==> config.mk <==
export PLATFORM = ihp-sg13g2
export DESIGN_NAME = mem_port_arbiter
export DESIGN_NICKNAME = d
export VERILOG_FILES = /design/src/rtl/mem_arb_pkg.sv /design/src/rtl/mem_port_arbiter_arb2_rr.sv /design/src/rtl/mem_port_arbiter.sv
export SDC_FILE = /design/constraint.sdc
export NUM_CORES = 1
export LEC_CHECK = 0
export BUFFER_PORTS_ARGS = -buffer_cell sg13g2_buf_2
export CAP_MARGIN = 20
export CORE_UTILIZATION = 52
export DETAILED_ROUTE_END_ITERATION = 6
export PLACE_DENSITY_LB_ADDON = 0.25
export SLEW_MARGIN = 15
export SYNTH_ARGS = -nofsm -noshare
export SYNTH_HDL_FRONTEND = slang
export SYNTH_HIERARCHICAL = 1
export SYNTH_SLANG_ARGS = --single-unit
==> constraint.sdc <==
create_clock -name clk -period 1.3 [get_ports clk]
set_input_delay 0.065 -clock clk [delete_from_list [all_inputs] [get_ports clk]]
set_output_delay 0.065 -clock clk [all_outputs]
set_load 0.01 [all_outputs]
==> src/rtl/mem_arb_pkg.sv <==
// Shared encodings for the memory port arbiter: FSM states, owner ids and
// the wait-counter width.
package mem_arb_pkg;

    localparam int unsigned CNT_W = 4;

    // Arbiter FSM state encoding
    typedef enum logic [1:0] {
        ST_IDLE   = 2'd0,
        ST_ACCESS = 2'd1,
        ST_RESP   = 2'd2
    } state_e;

    // Requester identity
    typedef enum logic {
        OWN_I = 1'b0,
        OWN_D = 1'b1
    } owner_e;

endpackage

==> src/rtl/mem_port_arbiter_arb2_rr.sv <==
// Combinational two-way grant between instruction fetch and data requesters.
// Ports:
//   i_req, d_req   request levels
//   last_grant     owner of the most recently completed transaction
//   grant_valid    at least one request is pending
//   grant_owner    winner (only meaningful when grant_valid)
// FAIR=1 alternates on a tie (the side that did not win last goes next);
// FAIR=0 always favours the data port on a tie.
module arb2_rr
    import mem_arb_pkg::*;
#(
    parameter bit FAIR = 1'b1
) (
    input  logic   i_req,
    input  logic   d_req,
    input  owner_e last_grant,
    output logic   grant_valid,
    output owner_e grant_owner
);

    // Grant decision
    always_comb begin
        grant_valid = i_req | d_req;
        grant_owner = OWN_I;
        if (i_req && d_req) begin
            if (FAIR) begin
                grant_owner = (last_grant == OWN_I) ? OWN_D : OWN_I;
            end else begin
                grant_owner = OWN_D;
            end
        end else if (d_req) begin
            grant_owner = OWN_D;
        end
    end

endmodule

==> src/rtl/mem_port_arbiter.sv <==
// Shares a single-port memory (async read, sync write) between the
// instruction-fetch and data requesters. The winning request is latched and
// held on the memory for WAIT_CYCLES cycles, stores get a single write pulse
// in the final access cycle, read data is captured into the owner's rdata
// register, and the owner receives a one-cycle ack.
// Ports:
//   clk, rst_n                 clock, async active-low reset
//   i_req/i_addr/i_ack/i_rdata fetch requester (req held until ack)
//   d_req/d_we/d_addr/d_wdata  data requester (load/store)
//   d_ack/d_rdata              data completion and loaded word
//   mem_a/mem_d/mem_we/mem_spo memory interface
//   busy                       high whenever the FSM is not idle
// All outputs are registered.
module mem_port_arbiter
    import mem_arb_pkg::*;
#(
    parameter int unsigned ADDR_W      = 5,
    parameter int unsigned DATA_W      = 32,
    parameter int unsigned WAIT_CYCLES = 1,
    parameter bit          FAIR        = 1'b1
) (
    input  logic              clk,
    input  logic              rst_n,

    input  logic              i_req,
    input  logic [ADDR_W-1:0] i_addr,
    output logic              i_ack,
    output logic [DATA_W-1:0] i_rdata,

    input  logic              d_req,
    input  logic              d_we,
    input  logic [ADDR_W-1:0] d_addr,
    input  logic [DATA_W-1:0] d_wdata,
    output logic              d_ack,
    output logic [DATA_W-1:0] d_rdata,

    output logic [ADDR_W-1:0] mem_a,
    output logic [DATA_W-1:0] mem_d,
    output logic              mem_we,
    input  logic [DATA_W-1:0] mem_spo,

    output logic              busy
);

    // Counter preload: the access lasts cnt+1 cycles
    localparam logic [CNT_W-1:0] CNT_LOAD = CNT_W'(WAIT_CYCLES - 1);

    state_e              state_q,   state_d;
    logic [CNT_W-1:0]    cnt_q,     cnt_d;
    owner_e              owner_q,   owner_d;
    owner_e              last_q,    last_d;
    logic [ADDR_W-1:0]   addr_q,    addr_d;
    logic                we_q,      we_d;
    logic [DATA_W-1:0]   wdata_q,   wdata_d;
    logic [DATA_W-1:0]   i_rdata_q, i_rdata_d;
    logic [DATA_W-1:0]   d_rdata_q, d_rdata_d;
    logic                i_ack_q,   i_ack_d;
    logic                d_ack_q,   d_ack_d;
    logic [ADDR_W-1:0]   mem_a_q,   mem_a_d;
    logic [DATA_W-1:0]   mem_d_q,   mem_d_d;
    logic                mem_we_q,  mem_we_d;
    logic                busy_q,    busy_d;

    logic                grant_valid;
    owner_e              grant_owner;

    // Tie-break between the two requesters
    arb2_rr #(
        .FAIR(FAIR)
    ) u_arb (
        .i_req       (i_req),
        .d_req       (d_req),
        .last_grant  (last_q),
        .grant_valid (grant_valid),
        .grant_owner (grant_owner)
    );

    // Next-state and registered-output logic
    always_comb begin
        state_d   = state_q;
        cnt_d     = cnt_q;
        owner_d   = owner_q;
        last_d    = last_q;
        addr_d    = addr_q;
        we_d      = we_q;
        wdata_d   = wdata_q;
        i_rdata_d = i_rdata_q;
        d_rdata_d = d_rdata_q;

        unique case (state_q)
            ST_IDLE: begin
                if (grant_valid) begin
                    owner_d = grant_owner;
                    if (grant_owner == OWN_D) begin
                        addr_d  = d_addr;
                        we_d    = d_we;
                        wdata_d = d_wdata;
                    end else begin
                        addr_d  = i_addr;
                        we_d    = 1'b0;
                        wdata_d = '0;
                    end
                    cnt_d   = CNT_LOAD;
                    state_d = ST_ACCESS;
                end
            end
            ST_ACCESS: begin
                if (cnt_q != '0) begin
                    cnt_d = cnt_q - CNT_W'(1);
                end else begin
                    // mem_a has been stable for the whole access; sample the read
                    if (!we_q) begin
                        if (owner_q == OWN_I) begin
                            i_rdata_d = mem_spo;
                        end else begin
                            d_rdata_d = mem_spo;
                        end
                    end
                    state_d = ST_RESP;
                end
            end
            ST_RESP: begin
                last_d  = owner_q;
                state_d = ST_IDLE;
            end
            default: begin
                state_d = ST_IDLE;
            end
        endcase

        // Outputs are derived from next-state so they register alongside it
        mem_a_d  = (state_d == ST_ACCESS) ? addr_d  : '0;
        mem_d_d  = (state_d == ST_ACCESS) ? wdata_d : '0;
        mem_we_d = (state_d == ST_ACCESS) && (cnt_d == '0) && we_d;
        busy_d   = (state_d != ST_IDLE);
        i_ack_d  = (state_d == ST_RESP) && (owner_d == OWN_I);
        d_ack_d  = (state_d == ST_RESP) && (owner_d == OWN_D);
    end

    // State and output registers
    always_ff @(posedge clk or negedge rst_n) begin
        if (!rst_n) begin
            state_q   <= ST_IDLE;
            cnt_q     <= '0;
            owner_q   <= OWN_I;
            last_q    <= OWN_D;
            addr_q    <= '0;
            we_q      <= 1'b0;
            wdata_q   <= '0;
            i_rdata_q <= '0;
            d_rdata_q <= '0;
            i_ack_q   <= 1'b0;
            d_ack_q   <= 1'b0;
            mem_a_q   <= '0;
            mem_d_q   <= '0;
            mem_we_q  <= 1'b0;
            busy_q    <= 1'b0;
        end else begin
            state_q   <= state_d;
            cnt_q     <= cnt_d;
            owner_q   <= owner_d;
            last_q    <= last_d;
            addr_q    <= addr_d;
            we_q      <= we_d;
            wdata_q   <= wdata_d;
            i_rdata_q <= i_rdata_d;
            d_rdata_q <= d_rdata_d;
            i_ack_q   <= i_ack_d;
            d_ack_q   <= d_ack_d;
            mem_a_q   <= mem_a_d;
            mem_d_q   <= mem_d_d;
            mem_we_q  <= mem_we_d;
            busy_q    <= busy_d;
        end
    end

    assign i_ack   = i_ack_q;
    assign d_ack   = d_ack_q;
    assign i_rdata = i_rdata_q;
    assign d_rdata = d_rdata_q;
    assign mem_a   = mem_a_q;
    assign mem_d   = mem_d_q;
    assign mem_we  = mem_we_q;
    assign busy    = busy_q;

    // Configuration and protocol checks (ignored by synthesis)
    a_wait_cfg: assert property (@(posedge clk) disable iff (!rst_n)
        (WAIT_CYCLES >= 1) && (WAIT_CYCLES <= 15))
        else $error("mem_port_arbiter: WAIT_CYCLES out of range 1..15");

    a_ack_excl: assert property (@(posedge clk) disable iff (!rst_n)
        !(i_ack_q && d_ack_q))
        else $error("mem_port_arbiter: simultaneous i_ack and d_ack");

endmodule

# Word-level counts from Yosys, hierarchy flattened
# Cells that the tools add are included.
# totals
regBits	151
in_bits	79
word_cells	58
# classes
add_sub_neg	1
n_eq_ne	4
muxes	22
n_bitwise	5
reduce_logical	11
# op_table
cell	count
$mux 32	4
$mux 5	4
$mux 1	8
$mux 4	2
$pmux 4 s2	1
$reduce_and 4->1	2
$logic_and 1x1->1	5
$eq 2x1->1 const B	2
$eq 2x2->1 const B	2
$logic_not 4->1	1
$mux 2	2
$not 1->1	4
$pmux 2 s2	1
$reduce_bool 4->1	1
$sub 4x1->4 const B	1
$logic_not 2->1	1
$reduce_bool 2->1	1
$or 1x1->1	1

# Logic depth before layout (Yosys ltp)
# Gate-level depths: netlist of run 1.
# logic_depth
word_depth	6
depth_mapped	7
depth_no_buf	6

# By module
# Netlist of run 1, hierarchy kept.
# by_module_without_submodules
mod	n_inst	cells_each	area_each_um2	seq_area_each_um2
mem_port_arbiter	1	437	10494.5	7397.3
arb2_rr	1	3	23.6	0.0

# Worst setup path after synthesis of run 1
# Ideal clock, no wire load.
# synth_timing
path_type	register to register
startpoint	reg last_q
endpoint	reg wdata_q[10]
setup_ns	0.130
arrival_ns	0.966
path_slack_ns	0.204
stages_incl_launch_ff	8
cell_sequence	dfrbpq_1 -> inv_1 -> a21oi_1 -> inv_1 -> nor3_2 -> buf_1 -> nand2_1 -> o21ai_1
# synth_between
elab_chain_len	5
# synth_lines
item	line	text
from (decl)	mem_port_arbiter.sv:51	owner_e last_q, last_d;
from (signal assigned)	mem_port_arbiter.sv:162	last_q <= last_d;
$mux 1	mem_port_arbiter_arb2_rr.sv:27	grant_owner = (last_grant == OWN_I) ? OWN_D : OWN_I;
$mux 1	mem_port_arbiter_arb2_rr.sv:25	if (i_req && d_req) begin
via grant_owner	mem_port_arbiter.sv:65	owner_e grant_owner;
$mux 32	mem_port_arbiter.sv:94	if (grant_owner == OWN_D) begin
$mux 32	mem_port_arbiter.sv:92	if (grant_valid) begin
$mux 32	mem_port_arbiter.sv:90	unique case (state_q)
via wdata_d[10]	mem_port_arbiter.sv:54	logic [DATA_W-1:0] wdata_q, wdata_d;
to (signal assigned)	mem_port_arbiter.sv:165	wdata_q <= wdata_d;
to (decl)	mem_port_arbiter.sv:54	
# The timed path passes the listed nets, and every way through them passes these cells.
# A chain may end at the register's enable or synchronous reset.

# Final worst setup path of run 1
# layout_timing
startpoint	reg state_q[0]
endpoint	reg i_rdata_q[21] (netlist: i_rdata[21])
# layout_between
elab_chain_len	2
# layout_lines
item	line	text
from (decl)	mem_port_arbiter.sv:48	state_e state_q, state_d;
from (signal assigned)	mem_port_arbiter.sv:159	state_q <= state_d;
$eq 2x1->1	mem_port_arbiter.sv:90	
$reduce_and 4->1 (no line)	n/a	
to (signal assigned)	mem_port_arbiter.sv:166	i_rdata_q <= i_rdata_d;
to (decl)	mem_port_arbiter.sv:55	logic [DATA_W-1:0] i_rdata_q, i_rdata_d;
# Every way passes these cells.

==> results.toml, run 1 <==
[worst_hold_path]
hp-class = "input port to asynchronous set/reset pin"

[synthesis]
synthDominantCellAreaShare_pct = 70.3
syn-num-nets = 519
ys_seq_area_share_pct = 70.3
avgSynthCellArea_um2 = 23.9
synth_area_um2 = 10500
ys_warn_count = 4
netlist_top_cells_area = "dfrbpq_1 (70%), mux2_1 (11%), o21ai_1 (6.5%), nand2_1 (2.7%), inv_1 (2.0%)"
yosysTopAreaCell = "dfrbpq_1"
yosysUniqueCellTypes = 22
synth_seq_cells = 151
synthCells = 440

[global_route]
grt.busiest_layer = "Metal2"
use_metal2_pct = 25.7
metal3_usage_pct = 15.0
grt_pass1_wl_mm = 35.1
grt-ovfl-total = 0
metal4_usage_pct = 0.187
grt_usage_pct = 9.93
grt_pass1_vias = 4811
grt_max_degree = 17
antenna_found_initial = 0

[clock_tree]
clk_path_buf_depth = 3
cts_buffers = 49
clk_latency_ps = 370
root_buffer = "buf_8"
cts_tree = "built"
clkSinkCount = 151
clk_pin_slew_ps = 20
cts_max_level = 5

[power_and_ir_drop]
p_per_area_nw_per_um2 = 1210
p_leak_nw = 445
swShare_pct = 21.1
ir_drop_uv = 24000
p_sw_mw = 3.87
power_mw = 18.4
p_seq_share_pct = 51.1
power_frac_clock_pct = 28.5
internal_power_mw = 14.5
combPwrFrac_pct = 20.4

[sta]
finalSetupViolCount = 0
hold_viol_final = 0
tightestPinTransition_ps = 237
min_period_ps = 1250
slew_viol_final = 0
fin_crit_sh_pct = 96.4
slew_headroom_pct = 90.6
fanout_violations = 1
skew_ps = 8.89
max_freq_ghz = 0.798

[die]
die_y_um = 177
start_util_pct = 53.1
die_w_um = 177
die_area_um2 = 31400
num_tap_cells = 0
ios = 184
coreArea_um2 = 19800
rows = 37

[worst_setup_path]
crit_fanout = 8
slowest_delay_ps = 190
cp-end-kind = "flop"
slowest_stage = "dfrbpq_1"
crit_path_frequent_cell = "buf_4"
cp_top_family = "simple AND/OR/NAND/NOR gates"
cp_num_buf_inv = 3
required_ps = 1540
critPathLaunchType = "flop"
crit_type = "flop to flop"
worstPathCellList = "nor2b_2 > nand3_1 > buf_4 > or3_1 > buf_4 > buf_2 > mux2_1"
critPathArrivalTime_ps = 1490

[routing]
routed_wl_mm = 23.3
wl_metal2_mm = 13.0
drc = 0
dr.first_iter.drc_count = 250
antenna_left = 0
viasPerCell = 5.58
routed-wl-metal3_mm = 9.82
wl_per_cell_um = 29.0
vias = 4468
metal4_length_um = 478
first_pass_iters = 6

[final_layout]
antennaDiodeCount = 0
drive_gt1_share_pct = 31.8
final_cell_mix = "buf_2 (194), dfrbpq_1 (151), o21ai_1 (75)"
final_nets = 873
fin_cells = 801
syn2layout_area_growth_pct = 44.9
final_common_cell = "buf_2"

[placement]
place.gp.congestion = 0.573
port_buffers = 183
hpwl_mm = 15.8
numPlacedInstances = 669

[status]
violations = "max-fanout violations"
status = "finished, violations left"

[job]
cap_violations = 0
==> registers in the layout, indices dropped and copies added, names as in the netlist, 2 cells and up <==
name	flops
addr_q	5
cnt_q	4
d_rdata	32
i_rdata	32
mem_a	5
mem_d	32
state_q	2
wdata_q	32
==> worst paths after layout <==
check,start,depth (start not counted),slack (ps),endpoint
max,state_q[0],7,50,i_rdata[21]
min,rst_n,2,20,addr_q[2]
max reg2reg,state_q[0],7,50,i_rdata[21]
min reg2reg,last_q,2,300,last_q
max in group asynchronous,rst_n,3,840,mem_d[14]
min in group clk,d_addr[2],5,30,addr_q[2]
==> final cells by class <==
cell class                 count  area [µm²]
clock inverter                 9        49.0
multi-input combinational    230        2650
fill                         719        4570
sequential                   151        7400
inverter                      40         220
timing repair buffer         322        3410
clock buffer                  49        1500
==> cell families after synthesis <==
logic type / after synthesis / synth area share (%)
flops: 151 / 70.3
compound gates: 95 / 8.57
simple gates: 71 / 5.59
mux: 64 / 11.0
buf+inv: 59 / 4.47
==> per-stage QoR <==
step / setup TNS (ps) / cell area (µm²) / hold WS, ps / setup slack (ps) / utilization (%)
global placement: 0 / 12500 / 241 / 102 / 63.0
floorplan: 0 / 10500 / 162 / 204 / -
CTS: 0 / 15200 / 8.92 / 20.2 / 76.6
finish: 0 / 15200 / 20.5 / 46.4 / 76.9
global route: -512 / 15200 / 12.9 / -45.7 / 76.9
detailed placement: 0 / 12500 / 245 / 9.80 / 63.0
==> synth_stat cells <==
| cell type | number |
|---|---|
| dfrbpq_1 | 151 |
| o21ai_1 | 75 |
| mux2_1 | 64 |
| inv_1 | 39 |
| nand2_1 | 39 |
| a21o_1 | 11 |
| buf_1 | 11 |
| a21oi_1 | 9 |
| nor2_1 | 9 |
| and2_1 | 7 |
| buf_8 | 6 |
| nand2b_1 | 4 |
| or2_1 | 3 |
| and4_1 | 2 |
| buf_4 | 2 |
| nand3_1 | 2 |
| inv_2 | 1 |
| nand3b_1 | 1 |
| nor2_2 | 1 |
| nor2b_2 | 1 |
| nor3_2 | 1 |
| or3_1 | 1 |
==> worst reg2reg max path: stages, from the launching register on <==
cell and delay (ps):
dfrbpq_1 190, nor2b_2 150, nand3_1 120, buf_4 100, or3_1 150, buf_4 120
buf_2 150, mux2_1 170
==> routing by layer <==
layer | up-vias | part of all wire (%)
Metal5 | - | 0
Metal3 | 68 | 42
Metal2 | 2072 | 56
Metal4 | 2 | 2.1
Metal1 | 2326 | -
==> power groups by stage <==
stage | Clock (mW) | Combinational (mW) | Sequential [mW]
CTS | 5.27 | 3.68 | 9.38
detailed placement | 0 | 3.49 | 9.42
finish | 5.23 | 3.74 | 9.39
global route | 5.48 | 4.07 | 9.52
global placement | 0 | 3.42 | 9.38
floorplan | 0 | 1.79 | 9.54
==> timing repair <==
| item | 4_1_cts | 5_1_grt |
|---|---|---|
| endpoints found under the setup margin | 1 | 74 |
| hold buffers | 70 | 0 |
| endpoints found under the hold margin | 139 | 0 |
| pin swaps | 0 | 3 |
| setup buffers | 0 | 4 |
| gates resized for setup | 1 | 3 |
Note: power is estimated with default switching activity, not from simulation.
==> inputs of run 2 (changes only) <==
HOLD_SLACK_MARGIN = 0.12   (was not set)
==> run 2 against run 1 <==
The flow still finishes with violations (max-fanout violations). Count of clock-buffer cells in the layout is the same. Maximum frequency shrank 1.4%. Clock skew shrank 0.55 ps. Non-clock buffer count grew 9. Sequential power is essentially flat. Worst hold slack gained 240 ps. Critical path depth is the same. Global-route usage grew 0.13 points. Cell count grew 1.1%. Wire length grew 1.4%. Combinational power grew 1%. Via count grew 0.56%. Critical endpoint is now i_rdata[20].
==> results.toml, run 2 (same netlist as run 1, synthesis figures left out) <==
[status]
status = "finished, violations left"
violations = "max-fanout violations"

[die]
coreArea_um2 = 19800
die_y_um = 177
num_tap_cells = 0
die_area_um2 = 31400
die_w_um = 177
ios = 184
rows = 37
start_util_pct = 53.1

[clock_tree]
clk_pin_slew_ps = 30
cts_buffers = 49
clkSinkCount = 151
cts_max_level = 5
cts_tree = "built"
root_buffer = "buf_8"
clk_path_buf_depth = 3
clk_latency_ps = 370

[placement]
place.gp.congestion = 0.573
hpwl_mm = 15.8
post-place-ws_ps = 9.80
place_area_um2 = 12500
port_buffers = 183

[routing]
routed_wl_mm = 23.6
dr.first_iter.drc_count = 251
antenna_left = 0
wl_per_cell_um = 29.1
viasPerCell = 5.55
first_pass_iters = 4
drc = 0
vias = 4493

[final_layout]
stdcell_area_um2 = 15400
final_nets = 882
drive_gt1_share_pct = 32.0
nFillCells = 706
seqCellArea_um2 = 7400
final_common_cell = "buf_2"
final_cell_mix = "buf_2 (195), dfrbpq_1 (151), dlygate4sd3_1 (78)"
multi_input_area_um2 = 2670
syn2layout_area_growth_pct = 46.3
antennaDiodeCount = 0

[global_route]
grt_pass1_vias = 4841
grt_max_degree = 17
antenna_found_initial = 0
grt-ovfl-total = 0
use_metal2_pct = 26.3
grt_pass1_wl_mm = 35.5
metal3_usage_pct = 15.0
grt.busiest_layer = "Metal2"
metal4_usage_pct = 0.187
grt_usage_pct = 10.1

[power_and_ir_drop]
p_per_area_nw_per_um2 = 1200
power_mw = 18.4
ir_drop_uv = 14100
p_leak_nw = 440

[worst_setup_path]
critPathArrivalTime_ps = 1510
required_ps = 1540
critPathLaunchType = "flop"
cp-end-kind = "flop"
crit_type = "flop to flop"
crit_fanout = 8

[worst_hold_path]
hp-class = "input port to flop"

[sta]
worst_hold_slack_ps = 263
tightestPinTransition_ps = 242
hold_viol_final = 0
fin_crit_sh_pct = 97.8
slew_viol_final = 0
min_period_ps = 1270
finalSetupViolCount = 0
fanout_violations = 1
max_freq_ghz = 0.786
skew_ps = 8.33
slew_headroom_pct = 90.3
setup_slack_ps = 28.2

[job]
cap_violations = 0
## run 2: changes by cell type in the layout (fill, tap and decap cells not counted), sizes merged
cell,delta
dlygate4sd3,+8
buf,+1
## run 2: area by class of cell
type	count	area share, %
Sequential cell	151	48.1
Inverter	40	1.43
Multi-Input combinational cell	230	17.3
Clock inverter	9	0.318
Timing Repair Buffer	331	23.1
Clock buffer	49	9.78
## run 2: through the flow
step           util (%)  setup TNS, ps  cells
2_1_floorplan         -              0    440
3_3_place_gp       63.0              0    669
3_5_place_dp       63.0              0    669
4_1_cts            77.3              0    805
5_1_grt            77.7           -511    810
6_report           77.7              0    810
## run 2: repair_timing
| item | 4_1_cts | 5_1_grt |
|---|---|---|
| setup endpoints to repair | 1 | 82 |
| setup buffers | 0 | 5 |
| hold endpoints to repair | 147 | 4 |
| pin swaps | 0 | 3 |
| hold buffers | 78 | 2 |
| resized for setup | 1 | 7 |
## run 2: final timing paths
kind	start	endpoint	slack, ps	cells after the start
setup / recovery	state_q[0]	i_rdata[20]	30	7
hold / removal	d_wdata[24]	mem_d[24]	260	4
setup reg to reg	state_q[0]	i_rdata[20]	30	7
hold reg to reg	last_q	last_q	290	2
max in group asynchronous	rst_n	mem_d[14]	480	4
min in group asynchronous	rst_n	addr_q[2]	390	3
## run 2: per-layer routing
metal	wire length (µm)	share of wire [%]
Metal5	0	0
Metal4	436	1.8
Metal2	13300	56
Metal3	9850	42
## run 2: where the power goes
part	switching, mW	internal (mW)	total, mW
clock network	1.57	3.66	5.23
registers	0.556	8.84	9.40
logic	1.77	2.02	3.78
total	3.89	14.5	18.4
## run 2: critical path, cell delays in order (launching register included)
cell and delay [ps]:
dfrbpq_1 190, nor2b_2 150, nand3_1 130, buf_4 110, or3_1 150, buf_4 120, buf_2 150, mux2_1 160
==> inputs of run 3 (changes only) <==
CORE_ASPECT_RATIO = 1.75   (was not set)
==> run 3 against run 2 <==
The run still ends with max-fanout violations unresolved. Worst setup slack got worse by 15 ps. Sequential share of layout area rose by 0.080 points. Clock skew fell by 2.8 ps. Critical path depth rose by 1. Clock power rose by 1%. Count of clock-buffer cells in the layout did not move. Design area fell by 0.17%. First-iteration DRC count rose by 53%. Die area rose by 1.3%. Sequential power barely moved.
==> results.toml, run 3 (same netlist as run 1, synthesis figures left out) <==
[status]
status = "finished, violations left"
violations = "max-fanout violations"

[placement]
port_buffers = 183
hpwl_mm = 16.8
place.gp.congestion = 0.577
post-place-ws_ps = 66.3
numPlacedInstances = 667
place_area_um2 = 12500

[clock_tree]
clk_pin_slew_ps = 30
clk_path_buf_depth = 3
root_buffer = "buf_8"
clk_latency_ps = 370
cts_max_level = 5
clkSinkCount = 151
cts_buffers = 49
cts_tree = "built"

[worst_setup_path]
crit_fanout = 6
cp-end-kind = "flop"
critPathArrivalTime_ps = 1530
required_ps = 1550
critPathLaunchType = "flop"
crit_type = "flop to flop"

[final_layout]
antennaDiodeCount = 0
nFillCells = 700
drive_gt1_share_pct = 32.8
stdcell_area_um2 = 15400
final_common_cell = "buf_2"
syn2layout_area_growth_pct = 46.0
fin_util_pct = 77.5
fin_cells = 807
final_cell_mix = "buf_2 (197), dfrbpq_1 (151), dlygate4sd3_1 (79)"
final_nets = 879

[power_and_ir_drop]
internal_power_mw = 14.5
p_seq_share_pct = 50.6
ir_drop_uv = 30500
p_sw_mw = 4.06
power_frac_clock_pct = 28.5
p_leak_nw = 443
swShare_pct = 21.8
combPwrFrac_pct = 20.9
p_per_area_nw_per_um2 = 1210

[routing]
antenna_left = 0
viasPerCell = 5.93
dr.first_iter.drc_count = 385
routed_wl_mm = 24.9
wl_per_cell_um = 30.9
vias = 4782
first_pass_iters = 4
drc = 0

[global_route]
grt_max_degree = 17
grt-ovfl-total = 0
grt_pass1_wl_mm = 37.3
grt_usage_pct = 10.7
grt_pass1_vias = 4890
antenna_found_initial = 0

[worst_hold_path]
hp-class = "input port to flop"

[die]
coreArea_um2 = 19800
die_area_um2 = 31800
die_w_um = 143
rows = 49
ios = 184
die_y_um = 223
num_tap_cells = 0
start_util_pct = 53.1

[sta]
min_period_ps = 1290
skew_ps = 5.58
max_freq_ghz = 0.777
hold_viol_final = 0
tns_ps = 0
setup_slack_ps = 13.0
slew_headroom_pct = 89.2
fin_crit_sh_pct = 99.0
slew_viol_final = 0
tightestPinTransition_ps = 270
fanout_violations = 1
rsz0062_at_grt = "yes"
finalSetupViolCount = 0

[job]
cap_violations = 0
## run 3: layout make-up
cell class | count | area (µm²) | share of cell area (%)
repair buffers | 328 | 3510 | 22.8
multi-input cells | 230 | 2680 | 17.5
flip-flops and latches | 151 | 7400 | 48.2
inverters | 40 | 221 | 1.44
clock inverters | 9 | 49.0 | 0.319
clock buffers | 49 | 1500 | 9.79
## run 3: timing repair
action	4_1_cts	5_1_grt
setup buffers	0	3
hold endpoints to repair	155	0
hold buffers	79	0
resized for setup	0	12
endpoints found under the setup margin	0	73
## run 3: worst max-delay path: stages (launching register included)
cell and delay [ps]:
dfrbpq_1 180, inv_1 40, a21oi_1 110, buf_2 130
and2_1 100, a21oi_1 40, dlygate4sd3_1 420, nor2_2 70
a21o_1 80
## run 3: per-layer routing
metal / vias up / routed length (µm) / part of all wire [%] / GRT usage [%]
Metal1: 2339 / - / - / -
Metal2: 2312 / 13900 / 56 / 29.0
Metal3: 129 / 10500 / 42 / 15.3
Metal4: 2 / 549 / 2.2 / 0.0866
Metal5: - / 1 / 0.0040 / 0
## run 3: path summary, 6_finish.rpt
kind / from / end / slack [ps] / depth (start not counted)
setup reg to reg: last_q / mem_a[4] / 10 / 8
hold reg to reg: last_q / last_q / 300 / 2
setup / recovery: last_q / mem_a[4] / 10 / 8
min in group asynchronous: rst_n / wdata_q[4] / 430 / 3
hold / removal: d_wdata[26] / wdata_q[26] / 260 / 4
max in group asynchronous: rst_n / i_rdata[26] / 460 / 5
## run 3: power groups by stage
stage                     combinational, mW  clock (mW)  sequential [mW]
after global placement                 3.42           0             9.40
after CTS                              3.76        5.30             9.38
after floorplan                        1.79           0             9.54
after global routing                   4.18        5.54             9.52
after detailed placement               3.55           0             9.41
final                                  3.89        5.30             9.41
## run 3: per-stage QoR
step / hold slack (ps) / total power, mW
final: 258 / 18.6
after CTS: 236 / 18.4
after global placement: 241 / 12.8
after floorplan: 162 / 11.3
after detailed placement: 246 / 13.0
after global routing: 242 / 19.2
